File: config.mk
export PLATFORM = ihp-sg13g2
export DESIGN_NAME = manual_drive_flat
export DESIGN_NICKNAME = d
export VERILOG_FILES = /design/src/rtl/manual_drive_pkg.sv /design/src/rtl/manual_drive_if.sv /design/src/rtl/manual_drive_hold_timer.sv /design/src/rtl/manual_drive.sv /design/src/flat_wrapper.sv
export SDC_FILE = /design/constraint.sdc
export NUM_CORES = 1
export LEC_CHECK = 0
export BUFFER_PORTS_ARGS = -buffer_cell sg13g2_buf_4
export CORE_ASPECT_RATIO = 0.7
export CORE_UTILIZATION = 38
export CTS_CLUSTER_SIZE = 6
export DETAILED_ROUTE_END_ITERATION = 12
export HOLD_SLACK_MARGIN = 0.06
export PLACE_DENSITY = 0.57
export SYNTH_ARGS = -nofsm -noshare
export SYNTH_HDL_FRONTEND = slang
export SYNTH_SLANG_ARGS = --single-unit
File: constraint.sdc
create_clock -name clk -period 1.57 [get_ports clk]
set_input_delay 0 -clock clk [delete_from_list [all_inputs] [get_ports clk]]
set_output_delay 0 -clock clk [all_outputs]
set_load 0.02 [all_outputs]
File: src/rtl/manual_drive_pkg.sv
// rtl/manual_drive_pkg.sv - shared encodings for the manual-driving control core
package manual_drive_pkg;

    typedef enum logic [1:0] {
        ST_NOT_STARTING = 2'b00,
        ST_STARTING     = 2'b01,
        ST_MOVING       = 2'b10
    } state_t;

    localparam int MV_FWD   = 0;
    localparam int MV_BWD   = 1;
    localparam int MV_LEFT  = 2;
    localparam int MV_RIGHT = 3;

    // Upper two bits of the byte the car top level sends to the simulated device.
    localparam logic [1:0] UART_HEADER = 2'b10;

endpackage

File: src/rtl/manual_drive_if.sv
// rtl/manual_drive_if.sv - driver switches in, power/state/motion/indicators out
interface manual_drive_if;
    logic       power_on;
    logic       power_off;
    logic       clutch;
    logic       throttle;
    logic       brake;
    logic       rgs;
    logic       left;
    logic       right;
    logic       power;
    logic [1:0] state;
    logic [3:0] moving_state;
    logic       turn_left_light;
    logic       turn_right_light;

    modport master (
        output power_on, power_off, clutch, throttle, brake, rgs, left, right,
        input  power, state, moving_state, turn_left_light, turn_right_light
    );

    modport slave (
        input  power_on, power_off, clutch, throttle, brake, rgs, left, right,
        output power, state, moving_state, turn_left_light, turn_right_light
    );
endinterface

File: src/rtl/manual_drive_hold_timer.sv
// rtl/manual_drive_hold_timer.sv - long-press counter, done pulses on the CYCLES-th enabled cycle
module manual_drive_hold_timer #(
    parameter int unsigned CYCLES = 100_000_000
) (
    input  logic clk,
    input  logic rst,
    input  logic en,
    output logic done
);
    localparam int unsigned CNT_W = $clog2(CYCLES + 1);

    logic [CNT_W-1:0] cnt;

    assign done = en && (cnt == CNT_W'(CYCLES - 1));

    always_ff @(posedge clk or negedge rst) begin
        if (!rst) begin
            cnt <= '0;
        end else if (!en || done) begin
            cnt <= '0;
        end else begin
            cnt <= cnt + CNT_W'(1);
        end
    end
endmodule

File: src/rtl/manual_drive.sv
// rtl/manual_drive.sv - switch synchronisers, power control and driving-state FSM
module manual_drive
    import manual_drive_pkg::*;
#(
    parameter int unsigned POWER_ON_CYCLES = 100_000_000
) (
    input  logic           clk,
    input  logic           rst,
    manual_drive_if.slave  bus
);
    logic [7:0] raw, sync1, sync2;
    logic       on_s, off_s, clu_s, thr_s, brk_s, rgs_s, left_s, right_s;
    logic       rgs_q;
    logic       hold_en, hold_done;

    logic       power_q, power_n;
    state_t     state_q, state_n;
    logic [3:0] mv_q, mv_n;
    logic       ll_q, ll_n, lr_q, lr_n;
    logic       stall;

    assign raw = {bus.power_on, bus.power_off, bus.clutch, bus.throttle,
                  bus.brake, bus.rgs, bus.left, bus.right};
    assign {on_s, off_s, clu_s, thr_s, brk_s, rgs_s, left_s, right_s} = sync2;

    always_ff @(posedge clk or negedge rst) begin
        if (!rst) begin
            sync1 <= '0;
            sync2 <= '0;
            rgs_q <= 1'b0;
        end else begin
            sync1 <= raw;
            sync2 <= sync1;
            rgs_q <= rgs_s;
        end
    end

    assign hold_en = on_s && !power_q && !off_s;

    manual_drive_hold_timer #(
        .CYCLES (POWER_ON_CYCLES)
    ) u_hold_timer (
        .clk  (clk),
        .rst  (rst),
        .en   (hold_en),
        .done (hold_done)
    );

    always_comb begin
        power_n = power_q;
        state_n = state_q;
        stall   = 1'b0;
        mv_n    = '0;
        if (off_s) begin
            power_n = 1'b0;
            state_n = ST_NOT_STARTING;
        end else if (!power_q) begin
            state_n = ST_NOT_STARTING;
            if (hold_done) power_n = 1'b1;
        end else begin
            case (state_q)
                ST_NOT_STARTING: begin
                    if (thr_s && !brk_s) begin
                        if (clu_s) state_n = ST_STARTING;
                        else       stall   = 1'b1;
                    end
                end
                ST_STARTING: begin
                    if (thr_s && !clu_s && !brk_s) state_n = ST_MOVING;
                end
                ST_MOVING: begin
                    // Shifting gear without the clutch stalls the engine outright.
                    if (rgs_s != rgs_q && !clu_s) stall   = 1'b1;
                    else if (brk_s)               state_n = ST_NOT_STARTING;
                    else if (clu_s || !thr_s)     state_n = ST_STARTING;
                end
                default: state_n = ST_NOT_STARTING;
            endcase
            if (stall) begin
                power_n = 1'b0;
                state_n = ST_NOT_STARTING;
            end
        end
        if (power_n && state_n == ST_MOVING) begin
            mv_n[MV_FWD]   = !rgs_s;
            mv_n[MV_BWD]   = rgs_s;
            mv_n[MV_LEFT]  = left_s && !right_s;
            mv_n[MV_RIGHT] = right_s && !left_s;
        end
        ll_n = power_n && left_s;
        lr_n = power_n && right_s;
    end

    always_ff @(posedge clk or negedge rst) begin
        if (!rst) begin
            power_q <= 1'b0;
            state_q <= ST_NOT_STARTING;
            mv_q    <= '0;
            ll_q    <= 1'b0;
            lr_q    <= 1'b0;
        end else begin
            power_q <= power_n;
            state_q <= state_n;
            mv_q    <= mv_n;
            ll_q    <= ll_n;
            lr_q    <= lr_n;
        end
    end

    assign bus.power            = power_q;
    assign bus.state            = state_q;
    assign bus.moving_state     = mv_q;
    assign bus.turn_left_light  = ll_q;
    assign bus.turn_right_light = lr_q;
endmodule

File: src/flat_wrapper.sv
// flat-port wrapper written by rule: the top's interface ports become plain ports
module manual_drive_flat import manual_drive_pkg::*;
#(
    parameter int unsigned POWER_ON_CYCLES = 100_000_000
)
  (clk, rst, bus_power_on, bus_power_off, bus_clutch, bus_throttle, bus_brake, bus_rgs, bus_left, bus_right, bus_power, bus_state, bus_moving_state, bus_turn_left_light, bus_turn_right_light);
  manual_drive_if bus_i ();
  input  logic clk;
  input  logic rst;
  input wire logic [$bits(bus_i.power_on)-1:0] bus_power_on;
  input wire logic [$bits(bus_i.power_off)-1:0] bus_power_off;
  input wire logic [$bits(bus_i.clutch)-1:0] bus_clutch;
  input wire logic [$bits(bus_i.throttle)-1:0] bus_throttle;
  input wire logic [$bits(bus_i.brake)-1:0] bus_brake;
  input wire logic [$bits(bus_i.rgs)-1:0] bus_rgs;
  input wire logic [$bits(bus_i.left)-1:0] bus_left;
  input wire logic [$bits(bus_i.right)-1:0] bus_right;
  output wire logic [$bits(bus_i.power)-1:0] bus_power;
  output wire logic [$bits(bus_i.state)-1:0] bus_state;
  output wire logic [$bits(bus_i.moving_state)-1:0] bus_moving_state;
  output wire logic [$bits(bus_i.turn_left_light)-1:0] bus_turn_left_light;
  output wire logic [$bits(bus_i.turn_right_light)-1:0] bus_turn_right_light;
  assign bus_i.power_on = bus_power_on;
  assign bus_i.power_off = bus_power_off;
  assign bus_i.clutch = bus_clutch;
  assign bus_i.throttle = bus_throttle;
  assign bus_i.brake = bus_brake;
  assign bus_i.rgs = bus_rgs;
  assign bus_i.left = bus_left;
  assign bus_i.right = bus_right;
  assign bus_power = bus_i.power;
  assign bus_state = bus_i.state;
  assign bus_moving_state = bus_i.moving_state;
  assign bus_turn_left_light = bus_i.turn_left_light;
  assign bus_turn_right_light = bus_i.turn_right_light;
  manual_drive #(.POWER_ON_CYCLES(POWER_ON_CYCLES)) u_core (.clk(clk), .rst(rst), .bus(bus_i));
endmodule
File: ihp-sg13g2_excerpts/config.mk
# From ihp-sg13g2/config.mk (excerpt)
# The design's config.mk overrides what is set with ?=.
export DONT_USE_CELLS += \
sg13g2_lgcp_1 \
sg13g2_sighold \
sg13g2_slgcp_1 \
sg13g2_dfrbp_2
export CORE_MARGIN ?= 17.5
export PLACE_DENSITY ?= 0.65
export MIN_ROUTING_LAYER    ?= Metal2
export MAX_ROUTING_LAYER    ?= Metal5
File: ihp-sg13g2_excerpts/tech.lef
# From ihp-sg13g2/lef/sg13g2_tech.lef (excerpt)
LAYER Metal1
  TYPE ROUTING ;
  DIRECTION HORIZONTAL ;
  PITCH 0.42 ;
  WIDTH 0.16 ;
END Metal1
LAYER Metal2
  TYPE ROUTING ;
  DIRECTION VERTICAL ;
  PITCH 0.48 ;
  WIDTH 0.20 ;
END Metal2
LAYER Metal3
  TYPE ROUTING ;
  DIRECTION HORIZONTAL ;
  PITCH 0.42 ;
  WIDTH 0.20 ;
END Metal3
LAYER Metal4
  TYPE ROUTING ;
  DIRECTION VERTICAL ;
  PITCH 0.48 ;
  WIDTH 0.20 ;
END Metal4
LAYER Metal5
  TYPE ROUTING ;
  DIRECTION HORIZONTAL ;
  PITCH 0.42 ;
  WIDTH 0.20 ;
END Metal5
# From ihp-sg13g2/lef/sg13g2_stdcell.lef (excerpt)
SITE CoreSite
  CLASS CORE ;
  SIZE 0.48 BY 3.78 ;
END CoreSite
File: ihp-sg13g2_excerpts/setRC.tcl
# From ihp-sg13g2/setRC.tcl (excerpt)
# kohm/um and pF/um, for estimates until the routed wires are extracted.
set_layer_rc -layer Metal2 -resistance 2.53519E-03 -capacitance 1.69121E-04
set_layer_rc -layer Metal3 -resistance 1.54329E-03 -capacitance 1.82832E-04
set_layer_rc -layer Metal4 -resistance 6.31424E-04 -capacitance 1.66454E-04
set_layer_rc -layer Metal5 -resistance 6.84051E-04 -capacitance 8.57431E-05
set_wire_rc -signal -resistance 2.07259E-03 -capacitance 1.73072E-04
set_wire_rc -clock -resistance 2.48603E-03 -capacitance 1.44812E-04
File: ihp-sg13g2_excerpts/cells.lib
/* Parts of the Liberty data used for synthesis and timing (excerpt, values as in the source).
   Cells: for some kinds of gate, the type with the most total area after synthesis of run 1. Some
   cells of the worst setup path after layout of run 1 are included. Delay tables are given for some
   arcs of that path, cut to the rows and columns near its slews and loads. Other cells, attributes
   and tables are omitted. */
/* ihp-sg13g2/lib/sg13g2_stdcell_typ_1p20V_25C.lib */
library (sg13g2_stdcell_typ_1p20V_25C) {
  delay_model : table_lookup;
  capacitive_load_unit (1,pf);
  leakage_power_unit : "1pW";
  time_unit : "1ns";
  voltage_unit : "1V";
  nom_temperature : 25;
  nom_voltage : 1.2;
  operating_conditions (sg13g2_stdcell_typ_1p20V_25C) {
    process : 1;
    temperature : 25;
    voltage : 1.2;
  }
  lu_table_template (TIMING_DELAY_7x7ds1) {
    variable_1 : input_net_transition;
    variable_2 : total_output_net_capacitance;
  }
  cell (sg13g2_and2_1) {
    area : 9.072;
    pin (X) {
      direction : "output";
      function : "(A*B)";
      timing () {
        related_pin : "B";
        timing_sense : positive_unate;
        timing_type : combinational;
        cell_rise (TIMING_DELAY_7x7ds1) {
          index_1 ("0.0966, 0.174");
          index_2 ("0.001, 0.0234, 0.039");
          values ( \
            "0.101782, 0.171414, 0.21506", \
            "0.12286, 0.19369, 0.237393" \
          );
        }
      }
    }
    pin (A) {
      direction : "input";
      capacitance : 0.00254256;
      rise_capacitance : 0.00254437;
      fall_capacitance : 0.00254074;
    }
    pin (B) {
      direction : "input";
      capacitance : 0.00253612;
      rise_capacitance : 0.0025895;
      fall_capacitance : 0.00248274;
    }
  }
  cell (sg13g2_buf_1) {
    area : 7.2576;
    pin (X) {
      direction : "output";
      function : "A";
      timing () {
        related_pin : "A";
        timing_sense : positive_unate;
        timing_type : combinational;
        cell_fall (TIMING_DELAY_7x7ds1) {
          index_1 ("0.0186, 0.0966, 0.174, 0.3294");
          index_2 ("0.0234, 0.039");
          values ( \
            "0.107891, 0.142774", \
            "0.142136, 0.177085", \
            "0.163464, 0.198522", \
            "0.194589, 0.229552" \
          );
        }
      }
    }
    pin (A) {
      direction : "input";
      capacitance : 0.00226339;
      rise_capacitance : 0.00229273;
      fall_capacitance : 0.00223405;
    }
  }
  cell (sg13g2_dfrbpq_1) {
    area : 48.9888;
    cell_leakage_power : 510.516;
    pin (Q) {
      direction : "output";
      function : "IQ";
      timing () {
        related_pin : "CLK";
        timing_sense : non_unate;
        timing_type : rising_edge;
        cell_rise (TIMING_DELAY_7x7ds1) {
          index_1 ("0.0186, 0.0966");
          index_2 ("0.0234, 0.039");
          values ( \
            "0.221556, 0.264872", \
            "0.259702, 0.303134" \
          );
        }
      }
    }
    pin (CLK) {
      direction : "input";
      capacitance : 0.00276968;
      rise_capacitance : 0.00296935;
      fall_capacitance : 0.00253673;
    }
    pin (D) {
      direction : "input";
      capacitance : 0.00141962;
      rise_capacitance : 0.00140953;
      fall_capacitance : 0.00142972;
    }
    pin (RESET_B) {
      direction : "input";
      capacitance : 0.00508666;
      rise_capacitance : 0.00509659;
      fall_capacitance : 0.00507838;
    }
    ff (IQ,IQN) {
      clear : "RESET_B'";
      clocked_on : "CLK";
      next_state : "D";
    }
  }
  cell (sg13g2_nand3_1) {
    area : 9.072;
    cell_leakage_power : 87.1848;
    pin (Y) {
      direction : "output";
      function : "!(A*B*C)";
    }
    pin (A) {
      direction : "input";
      capacitance : 0.00287977;
      rise_capacitance : 0.00291574;
      fall_capacitance : 0.0028438;
    }
    pin (B) {
      direction : "input";
      capacitance : 0.00300949;
      rise_capacitance : 0.00311491;
      fall_capacitance : 0.00290407;
    }
    pin (C) {
      direction : "input";
      capacitance : 0.00297917;
      rise_capacitance : 0.00310025;
      fall_capacitance : 0.00285809;
    }
  }
  cell (sg13g2_nand4_1) {
    area : 10.8864;
    pin (Y) {
      direction : "output";
      function : "!(A*B*C*D)";
      timing () {
        related_pin : "B";
        timing_sense : negative_unate;
        timing_type : combinational;
        cell_fall (TIMING_DELAY_7x7ds1) {
          index_1 ("0.0966, 0.174, 0.3294");
          index_2 ("0.001, 0.0234, 0.039");
          values ( \
            "0.0971045, 0.281225, 0.404159", \
            "0.115536, 0.311595, 0.435433", \
            "0.142168, 0.366828, 0.495835" \
          );
        }
      }
    }
    pin (A) {
      direction : "input";
      capacitance : 0.00287103;
      rise_capacitance : 0.00290247;
      fall_capacitance : 0.00283958;
    }
    pin (B) {
      direction : "input";
      capacitance : 0.00301034;
      rise_capacitance : 0.00310698;
      fall_capacitance : 0.00291369;
    }
    pin (C) {
      direction : "input";
      capacitance : 0.00302907;
      rise_capacitance : 0.00313842;
      fall_capacitance : 0.00291972;
    }
    pin (D) {
      direction : "input";
      capacitance : 0.00299934;
      rise_capacitance : 0.00312127;
      fall_capacitance : 0.00287742;
    }
  }
  cell (sg13g2_nor2_1) {
    area : 7.2576;
    cell_leakage_power : 82.9235;
    pin (Y) {
      direction : "output";
      function : "!(A+B)";
    }
    pin (A) {
      direction : "input";
      capacitance : 0.00304068;
      rise_capacitance : 0.00301218;
      fall_capacitance : 0.00306918;
    }
    pin (B) {
      direction : "input";
      capacitance : 0.00291906;
      rise_capacitance : 0.00299277;
      fall_capacitance : 0.00284534;
    }
  }
  cell (sg13g2_nor4_1) {
    area : 10.8864;
    pin (Y) {
      direction : "output";
      function : "!(A+B+C+D)";
      timing () {
        related_pin : "D";
        timing_sense : negative_unate;
        timing_type : combinational;
        cell_rise (TIMING_DELAY_7x7ds1) {
          index_1 ("0.0966, 0.174");
          index_2 ("0.001, 0.0234, 0.039");
          values ( \
            "0.0957404, 0.36616, 0.550425", \
            "0.114737, 0.393262, 0.577371" \
          );
        }
      }
    }
    pin (A) {
      direction : "input";
      capacitance : 0.00298675;
      rise_capacitance : 0.0029524;
      fall_capacitance : 0.00302109;
    }
    pin (B) {
      direction : "input";
      capacitance : 0.003003;
      rise_capacitance : 0.00299387;
      fall_capacitance : 0.00301212;
    }
    pin (C) {
      direction : "input";
      capacitance : 0.00297233;
      rise_capacitance : 0.00298617;
      fall_capacitance : 0.00295848;
    }
    pin (D) {
      direction : "input";
      capacitance : 0.00283259;
      rise_capacitance : 0.00292446;
      fall_capacitance : 0.00274073;
    }
  }
  cell (sg13g2_o21ai_1) {
    area : 9.072;
    pin (Y) {
      direction : "output";
      function : "!((A1+A2)*B1)";
      timing () {
        related_pin : "A1";
        timing_sense : negative_unate;
        timing_type : combinational;
        cell_rise (TIMING_DELAY_7x7ds1) {
          index_1 ("0.0966, 0.174, 0.3294");
          index_2 ("0.001, 0.0234, 0.039");
          values ( \
            "0.0953483, 0.256032, 0.363672", \
            "0.113884, 0.283765, 0.391799", \
            "0.14018, 0.334521, 0.447091" \
          );
        }
      }
    }
    pin (A1) {
      direction : "input";
      capacitance : 0.00337155;
      rise_capacitance : 0.00346418;
      fall_capacitance : 0.00327892;
    }
    pin (A2) {
      direction : "input";
      capacitance : 0.0033406;
      rise_capacitance : 0.00352754;
      fall_capacitance : 0.00315366;
    }
    pin (B1) {
      direction : "input";
      capacitance : 0.00320963;
      rise_capacitance : 0.00329962;
      fall_capacitance : 0.00311964;
    }
  }
  cell (sg13g2_xor2_1) {
    area : 14.5152;
    cell_leakage_power : 184.817;
    pin (X) {
      direction : "output";
      function : "(A^B)";
    }
    pin (A) {
      direction : "input";
      capacitance : 0.00574527;
      rise_capacitance : 0.00581365;
      fall_capacitance : 0.00567688;
    }
    pin (B) {
      direction : "input";
      capacitance : 0.00513561;
      rise_capacitance : 0.00521677;
      fall_capacitance : 0.00505445;
    }
  }
}
Use of the excerpt's cells after synthesis of run 1
- cells by type (library cell ; count ; area (µm²)):
    dfrbpq_1 ; 53 ; 2596.4
    nor2_1 ; 29 ; 210.5
    xor2_1 ; 14 ; 203.2
    nand3_1 ; 13 ; 117.9
    nand4_1 ; 10 ; 108.9
    nor4_1 ; 4 ; 43.5
    and2_1 ; 4 ; 36.3
    o21ai_1 ; 3 ; 27.2
    buf_1 ; 3 ; 21.8
    types not in the excerpt (20) ; 72 ; 743.9
    total ; 205 ; 4109.6

Worst setup path after layout of run 1, arc by arc
Loads are pin plus wire capacitance. Wire resistance can move a delay away from a plain table lookup.
- kind: reg2reg
- clock arrival at the launching flip-flop: 0.2430 ns
- arc by arc (library cell ; timing arc ; transitions ; wire delay to the input (ns) ; slew at the input (ns) ; output load (pF) ; cell delay (ns) ; arrival at the output (ns)):
    dfrbpq_1 ; CLK->Q ; rise->rise ; 0.0000 ; 0.0582 ; 0.0287 ; 0.2554 ; 0.4984
    nand3_1 ; B->Y ; rise->fall ; 0.0002 ; 0.1219 ; 0.0174 ; 0.1932 ; 0.6917
    nor4_1 ; D->Y ; fall->rise ; 0.0001 ; 0.1681 ; 0.0045 ; 0.1568 ; 0.8487
    nand4_1 ; B->Y ; rise->fall ; 0.0000 ; 0.1552 ; 0.0066 ; 0.1589 ; 1.0076
    buf_1 ; A->X ; fall->fall ; 0.0000 ; 0.1182 ; 0.0330 ; 0.1693 ; 1.1770
    o21ai_1 ; A1->Y ; fall->rise ; 0.0003 ; 0.1082 ; 0.0131 ; 0.1854 ; 1.3627
    and2_1 ; B->X ; rise->rise ; 0.0002 ; 0.1618 ; 0.0024 ; 0.1241 ; 1.4869
- arrival time: 1.4870 ns
- data required time: 1.6881 ns
- slack: 0.2012 ns

==> results.cfg, run 1 <==
[placement]
gp_congestion = 0.461
dpl_cell_area_um2 = 4470
placed_cells = 237
port_buffers = 18
dp_hpwl_um = 4370
place_ws_ns = 0.226

[floorplan]
die_w_um = 159
tap_cells = 0
rows = 22
die_h_um = 122
core_area_um2 = 10300
io_pins = 19
dieArea_um2 = 19400
initial_core_util_pct = 39.9

[clocking]
root_buffer = buf_4
cts_htree_levels = 3
cts_tree = built
clock_sinks = 53
cts-resized-gates = 0
clock_path_buffers = 2
cts_made_buffers = 9
clk_pin_slew_ns = 0.06
clkLatencyLatePin_ns = 0.24

[synthesis]
synth.avg_cell_area_um2 = 20.0
synth_nets = 215
syn_area_um2 = 4110
yosysTopAreaCell = dfrbpq_1
syn_inst = 205
synth.area.top_cells = dfrbpq_1 (63%), nor2_1 (5.1%), xor2_1 (4.9%), nand3_1 (2.9%), nand4_1 (2.6%)
ys_seq_elements = 53
ys_seq_area_share_pct = 63.2
yosysUniqueCellTypes = 29
yosysWarnings = 1
synth_top_cell_area_share_pct = 63.2

[power]
comb_power_share_pct = 2.7
seqPwrFrac_pct = 76.3
ir_drop_v = 0.00454
finalPower_mw = 2.40
pwr-share-clk_pct = 20.9
switching_share_pct = 13.6
p_int_mw = 2.08
p_leak_nw = 371
powerDensity_nw_per_um2 = 504
p_switching_mw = 0.326

[detailed_routing]
drc = 0
vias_per_cell = 6.10
ant_nets = 0
vias = 1574
first_pass_iters = 4
wl_per_cell_um = 22.7
drtIter0Drc = 95
totalWireLength_um = 5850

[critical_path]
crit_path_max_fanout = 7
critPathCaptureType = flop
worstRegToRegCells = 6
worst-endpoint-arrival_ns = 1.49
timing.critical_path.from_type = flop
cp_data_required_time_ns = 1.69
path_class = reg2reg

[sta]
skew_ns = 0.0132
min_period_ns = 1.37
report.final.setup_viol = 0
drv_fanout = 0
final_max_slew_viol_count = 0
finalCritPeriodShare_pct = 87.2
hold_viol_final = 0
hold_ws_ns = 0.197
relSlewSlack_pct = 88.3
max_freq_mhz = 731
setup_ws_ns = 0.201
rsz0062_at_grt = false
fin_tns_setup_ns = 0
tightest_slew_ns = 0.293

[hold_path]
hold_path.class = reg2reg
hold_depth = 0

[grt]
track_usage_pct = 4.56
grt_pass1_wl_um = 9820
grt_max_degree = 9
antenna_found_initial = 0
grt_pass1_vias = 1712
overflow = 0

[final_layout]
layout.nets = 267
drive_gt1_share_pct = 13.2
diodes = 0
area_delta_synth_final_pct = 15.9
design_area_um2 = 4760
num-fill-cells = 598
layout.cells.non_filler = 258
utilization_pct = 46.3

[run]
drv_cap = 0

[status]
status = completed
## registers in the layout (all words and copies together) (netlist names)
| signal | count |
|---|---|
| u_core.u_hold_timer.cnt | 27 |
| u_core.bus.state | 2 |
| u_core.bus.turn_right_light | 1 |
| u_core.sync2 | 8 |
| u_core.sync1 | 8 |
| u_core.bus.power | 1 |
| u_core.bus.turn_left_light | 1 |
| u_core.bus.moving_state | 4 |
| u_core.rgs_q | 1 |
## cell usage after synthesis
cell      count
nand4_1      10
buf_1         3
nor4_1        4
and2_1        4
nor3_2        1
buf_4         1
xor2_1       14
xnor2_1       7
nand3_1      13
or2_2         2
dfrbpq_1     53
inv_1        11
nand3b_1      1
mux2_1        1
nor2_2        1
or3_1         2
nor2_1       29
buf_2         2
nand2_1      14
o21ai_1       3
a21oi_1       3
nor4_2        1
nor3_1        8
nor2b_1       1
or4_1         3
a221oi_1      2
and4_1        6
nand2b_1      3
and3_1        2
## critical path, cell delays in order, from the launching register on
cell	delay, ns
dfrbpq_1	0.26
nand3_1	0.19
nor4_1	0.16
nand4_1	0.16
buf_1	0.17
o21ai_1	0.19
and2_1	0.12
## worst paths after layout
kind,startpoint,end,slack (ns)
worst max-delay path,u_core.u_hold_timer.cnt[14],u_core.bus.turn_left_light,0.20
max in group asynchronous,rst,u_core.u_hold_timer.cnt[8],0.74
worst min register to register,u_core.sync1[1],u_core.sync2[1],0.20
min in group asynchronous,rst,u_core.u_hold_timer.cnt[7],0.34
worst min-delay path,u_core.sync1[1],u_core.sync2[1],0.20
worst max register to register,u_core.u_hold_timer.cnt[14],u_core.bus.turn_left_light,0.20
## cell usage in the layout (no fill, tap or decap)
master	instances
a21oi_1	3
a221oi_1	2
and2_1	4
and3_1	2
and4_1	6
buf_1	18
buf_2	1
buf_4	28
dfrbpq_1	53
dlygate4sd3_1	9
inv_1	14
mux2_1	1
nand2_1	14
nand2b_1	3
nand3_1	13
nand3b_1	1
nand4_1	10
nor2_1	29
nor2_2	1
nor2b_1	1
nor3_1	8
nor3_2	1
nor4_1	4
nor4_2	1
o21ai_1	3
or2_2	2
or3_1	2
or4_1	3
xnor2_1	7
xor2_1	14
## cell families (layout without fill, tap and decap cells)
family,Yosys count,after routing,synth area share (%)
AO/OA/AOI/OAI,8,8,2.03
flip-flops,53,53,63.2
XOR/XNOR,21,21,7.42
AND/OR/NAND/NOR,105,105,24.2
multiplexers,1,1,0.442
buffers and inverters,17,70,2.78
## power groups by stage
stage / logic [mW] / clock network [mW] / registers (mW)
finish: 0.0655 / 0.503 / 1.83
global route: 0.0715 / 0.569 / 1.83
CTS: 0.0668 / 0.519 / 1.83
detailed placement: 0.0526 / 0 / 1.86
global placement: 0.0516 / 0 / 1.86
floorplan: 0.0143 / 0 / 1.86
## area by class of cell
class	instances	area (um2)	share of cell area, %
sequential	53	2600	54.5
multi-input combinational	135	1400	29.4
clock buffer	9	131	2.74
timing repair buffer	47	562	11.8
clock inverter	3	16.3	0.343
inverter	11	59.9	1.26
## timing repair
item | 4_1_cts | 5_1_grt
hold buffers | 9 | 0
hold endpoints to repair | 14 | 0
setup buffers | 0 | 0
## metal layers
metal / track usage (%) / vias up / routed length [um]
Metal1: - / 852 / -
Metal2: 9.71 / 708 / 2700
Metal3: 8.65 / 14 / 3090
Metal4: 0 / 0 / 53
Metal5: 0 / - / 0
Power figures use the tool's default switching activity.
==> inputs of run 2 (changes only) <==
--- a/config.mk
+++ b/config.mk
@@ -6,12 +6,14 @@
 export NUM_CORES = 1
 export LEC_CHECK = 0
 export BUFFER_PORTS_ARGS = -buffer_cell sg13g2_buf_4
+export CELL_PAD_IN_SITES_DETAIL_PLACEMENT = 0
+export CELL_PAD_IN_SITES_GLOBAL_PLACEMENT = 2
 export CORE_ASPECT_RATIO = 0.7
 export CORE_UTILIZATION = 38
 export CTS_CLUSTER_SIZE = 6
 export DETAILED_ROUTE_END_ITERATION = 12
 export HOLD_SLACK_MARGIN = 0.06
-export PLACE_DENSITY = 0.57
+export PLACE_DENSITY = 0.75
 export SYNTH_ARGS = -nofsm -noshare
 export SYNTH_HDL_FRONTEND = slang
 export SYNTH_SLANG_ARGS = --single-unit
==> run 2 against run 1 <==
Net effect:
- critical path depth unchanged
- clock skew decreased by 0.0049 ns
- sequential share of layout area rose by 0.062 points
- fmax rose by 4.8%
- sequential cell count unchanged
- via count fell by 0.83%
- die area is the same
- largest cell class unchanged
- critical path type unchanged
- sequential power about the same
- clock-buffer cell count unchanged
- global-route usage is 0.21 points higher
- register-to-register slack better by 0.06 ns
==> results.cfg, run 2 (synthesis results as in run 1) <==
[power]
p_leak_nw = 371
powerDensity_nw_per_um2 = 506
ir_drop_v = 0.00389

[placement]
dpl_cell_area_um2 = 4450
gp_congestion = 0.470
placed_cells = 235
port_buffers = 18
dp_hpwl_um = 4410
place_ws_ns = 0.174

[sta]
hold_viol_final = 0
fin_tns_setup_ns = 0
drv_fanout = 0
finalCritPeriodShare_pct = 83.2
relSlewSlack_pct = 87.1
rsz0062_at_grt = false
setup_ws_ns = 0.263
report.final.setup_viol = 0
max_freq_mhz = 765
tightest_slew_ns = 0.324
min_period_ns = 1.31
skew_ns = 0.00829
final_max_slew_viol_count = 0

[detailed_routing]
vias = 1561
wl_per_cell_um = 24.2
ant_nets = 0
first_pass_iters = 4
wl_metal2_um = 2960
highest_layer = Metal4
wl_metal4_um = 97
drc = 0
totalWireLength_um = 6230
drtIter0Drc = 76
vias_per_cell = 6.07
wl_metal3_um = 3170

[status]
status = completed

[run]
drv_cap = 0

[final_layout]
design_area_um2 = 4760
layout_common_cells = dfrbpq_1 (53), nor2_1 (29), buf_4 (27)
largest_registers = u_core.u_hold_timer.cnt: 27 flops, u_core.sync1: 8 flops, u_core.sync2: 8 flops
layout.cells.non_filler = 257
drive_gt1_share_pct = 12.8
area_delta_synth_final_pct = 15.8
diodes = 0
layout.nets = 266
final_common_cell = dfrbpq_1
utilization_pct = 46.2
regMostFlops = u_core.u_hold_timer.cnt
largest_reg_flops = 27

[floorplan]
die_h_um = 122
initial_core_util_pct = 39.9
die_w_um = 159
tap_cells = 0
io_pins = 19
rows = 22
dieArea_um2 = 19400
core_area_um2 = 10300

[clocking]
cts_tree = built
clkLatencyLatePin_ns = 0.24
root_buffer = buf_4
clk_pin_slew_ns = 0.05
cts_htree_levels = 3
clock_path_buffers = 2
cts_made_buffers = 9
clock_sinks = 53

[critical_path]
path_class = reg2reg
crit_path_max_fanout = 7
critPathCaptureType = flop
cp_data_required_time_ns = 1.69
worstRegToRegCells = 6
worst-endpoint-arrival_ns = 1.43
reg2reg_slack_ns = 0.26
timing.critical_path.from_type = flop

[grt]
track_usage_pct = 4.78
antenna_found_initial = 0
grt_pass1_wl_um = 10100
grt_max_degree = 9
overflow = 0
grt_pass1_vias = 1691

[hold_path]
hold_depth = 0
hold_path.class = reg2reg
-- run 2: routing by layer --
| layer | global-route usage, % | vias up |
|---|---|---|
| Metal2 | 11.0 | 698 |
| Metal1 | - | 846 |
| Metal3 | 8.44 | 17 |
| Metal5 | 0 | - |
| Metal4 | 0 | 0 |
-- run 2: worst paths after layout --
check	start	endpoint
worst min register to register	u_core.sync1[4]	u_core.sync2[4]
min in group asynchronous	rst	u_core.u_hold_timer.cnt[17]
worst max register to register	u_core.u_hold_timer.cnt[10]	u_core.bus.turn_left_light
worst min-delay path	u_core.sync1[4]	u_core.sync2[4]
worst max-delay path	u_core.u_hold_timer.cnt[10]	u_core.bus.turn_left_light
max in group asynchronous	rst	u_core.sync1[5]
-- run 2: report_power, final --
group | switching [mW] | internal, mW
clock | 0.292 | 0.217
sequential | 0.00747 | 1.83
combinational | 0.0333 | 0.0319
total | 0.333 | 2.08
-- run 2: layout make-up --
| class | instances | area, um2 |
|---|---|---|
| Inverter | 11 | 59.9 |
| Clock inverter | 3 | 16.3 |
| Multi-Input combinational cell | 135 | 1410 |
| Fill cell | 597 | 5540 |
| Sequential cell | 53 | 2600 |
| Clock buffer | 9 | 131 |
| Timing Repair Buffer | 46 | 546 |
-- run 2: repair_timing --
| action | CTS | global route |
|---|---|---|
| hold buffers | 9 | 0 |
| endpoints found under the hold margin | 11 | 0 |
| resized for setup | 0 | 1 |
| setup buffers | 0 | 1 |
| endpoints found under the setup margin | 0 | 11 |
-- run 2: through the flow --
stage                     power, mW  hold slack, ns
after floorplan                1.87          0.0322
after global placement         1.91          0.0919
after detailed placement       1.91          0.0919
after CTS                      2.43           0.195
after global routing           2.48           0.191
final                          2.41           0.196
-- run 2: worst max-delay path, stage by stage (launching register included) --
cell      delay (ns)
dfrbpq_1        0.23
nor4_1          0.16
and4_1          0.19
nand4_1         0.16
buf_1           0.18
o21ai_1         0.16
and2_1          0.11
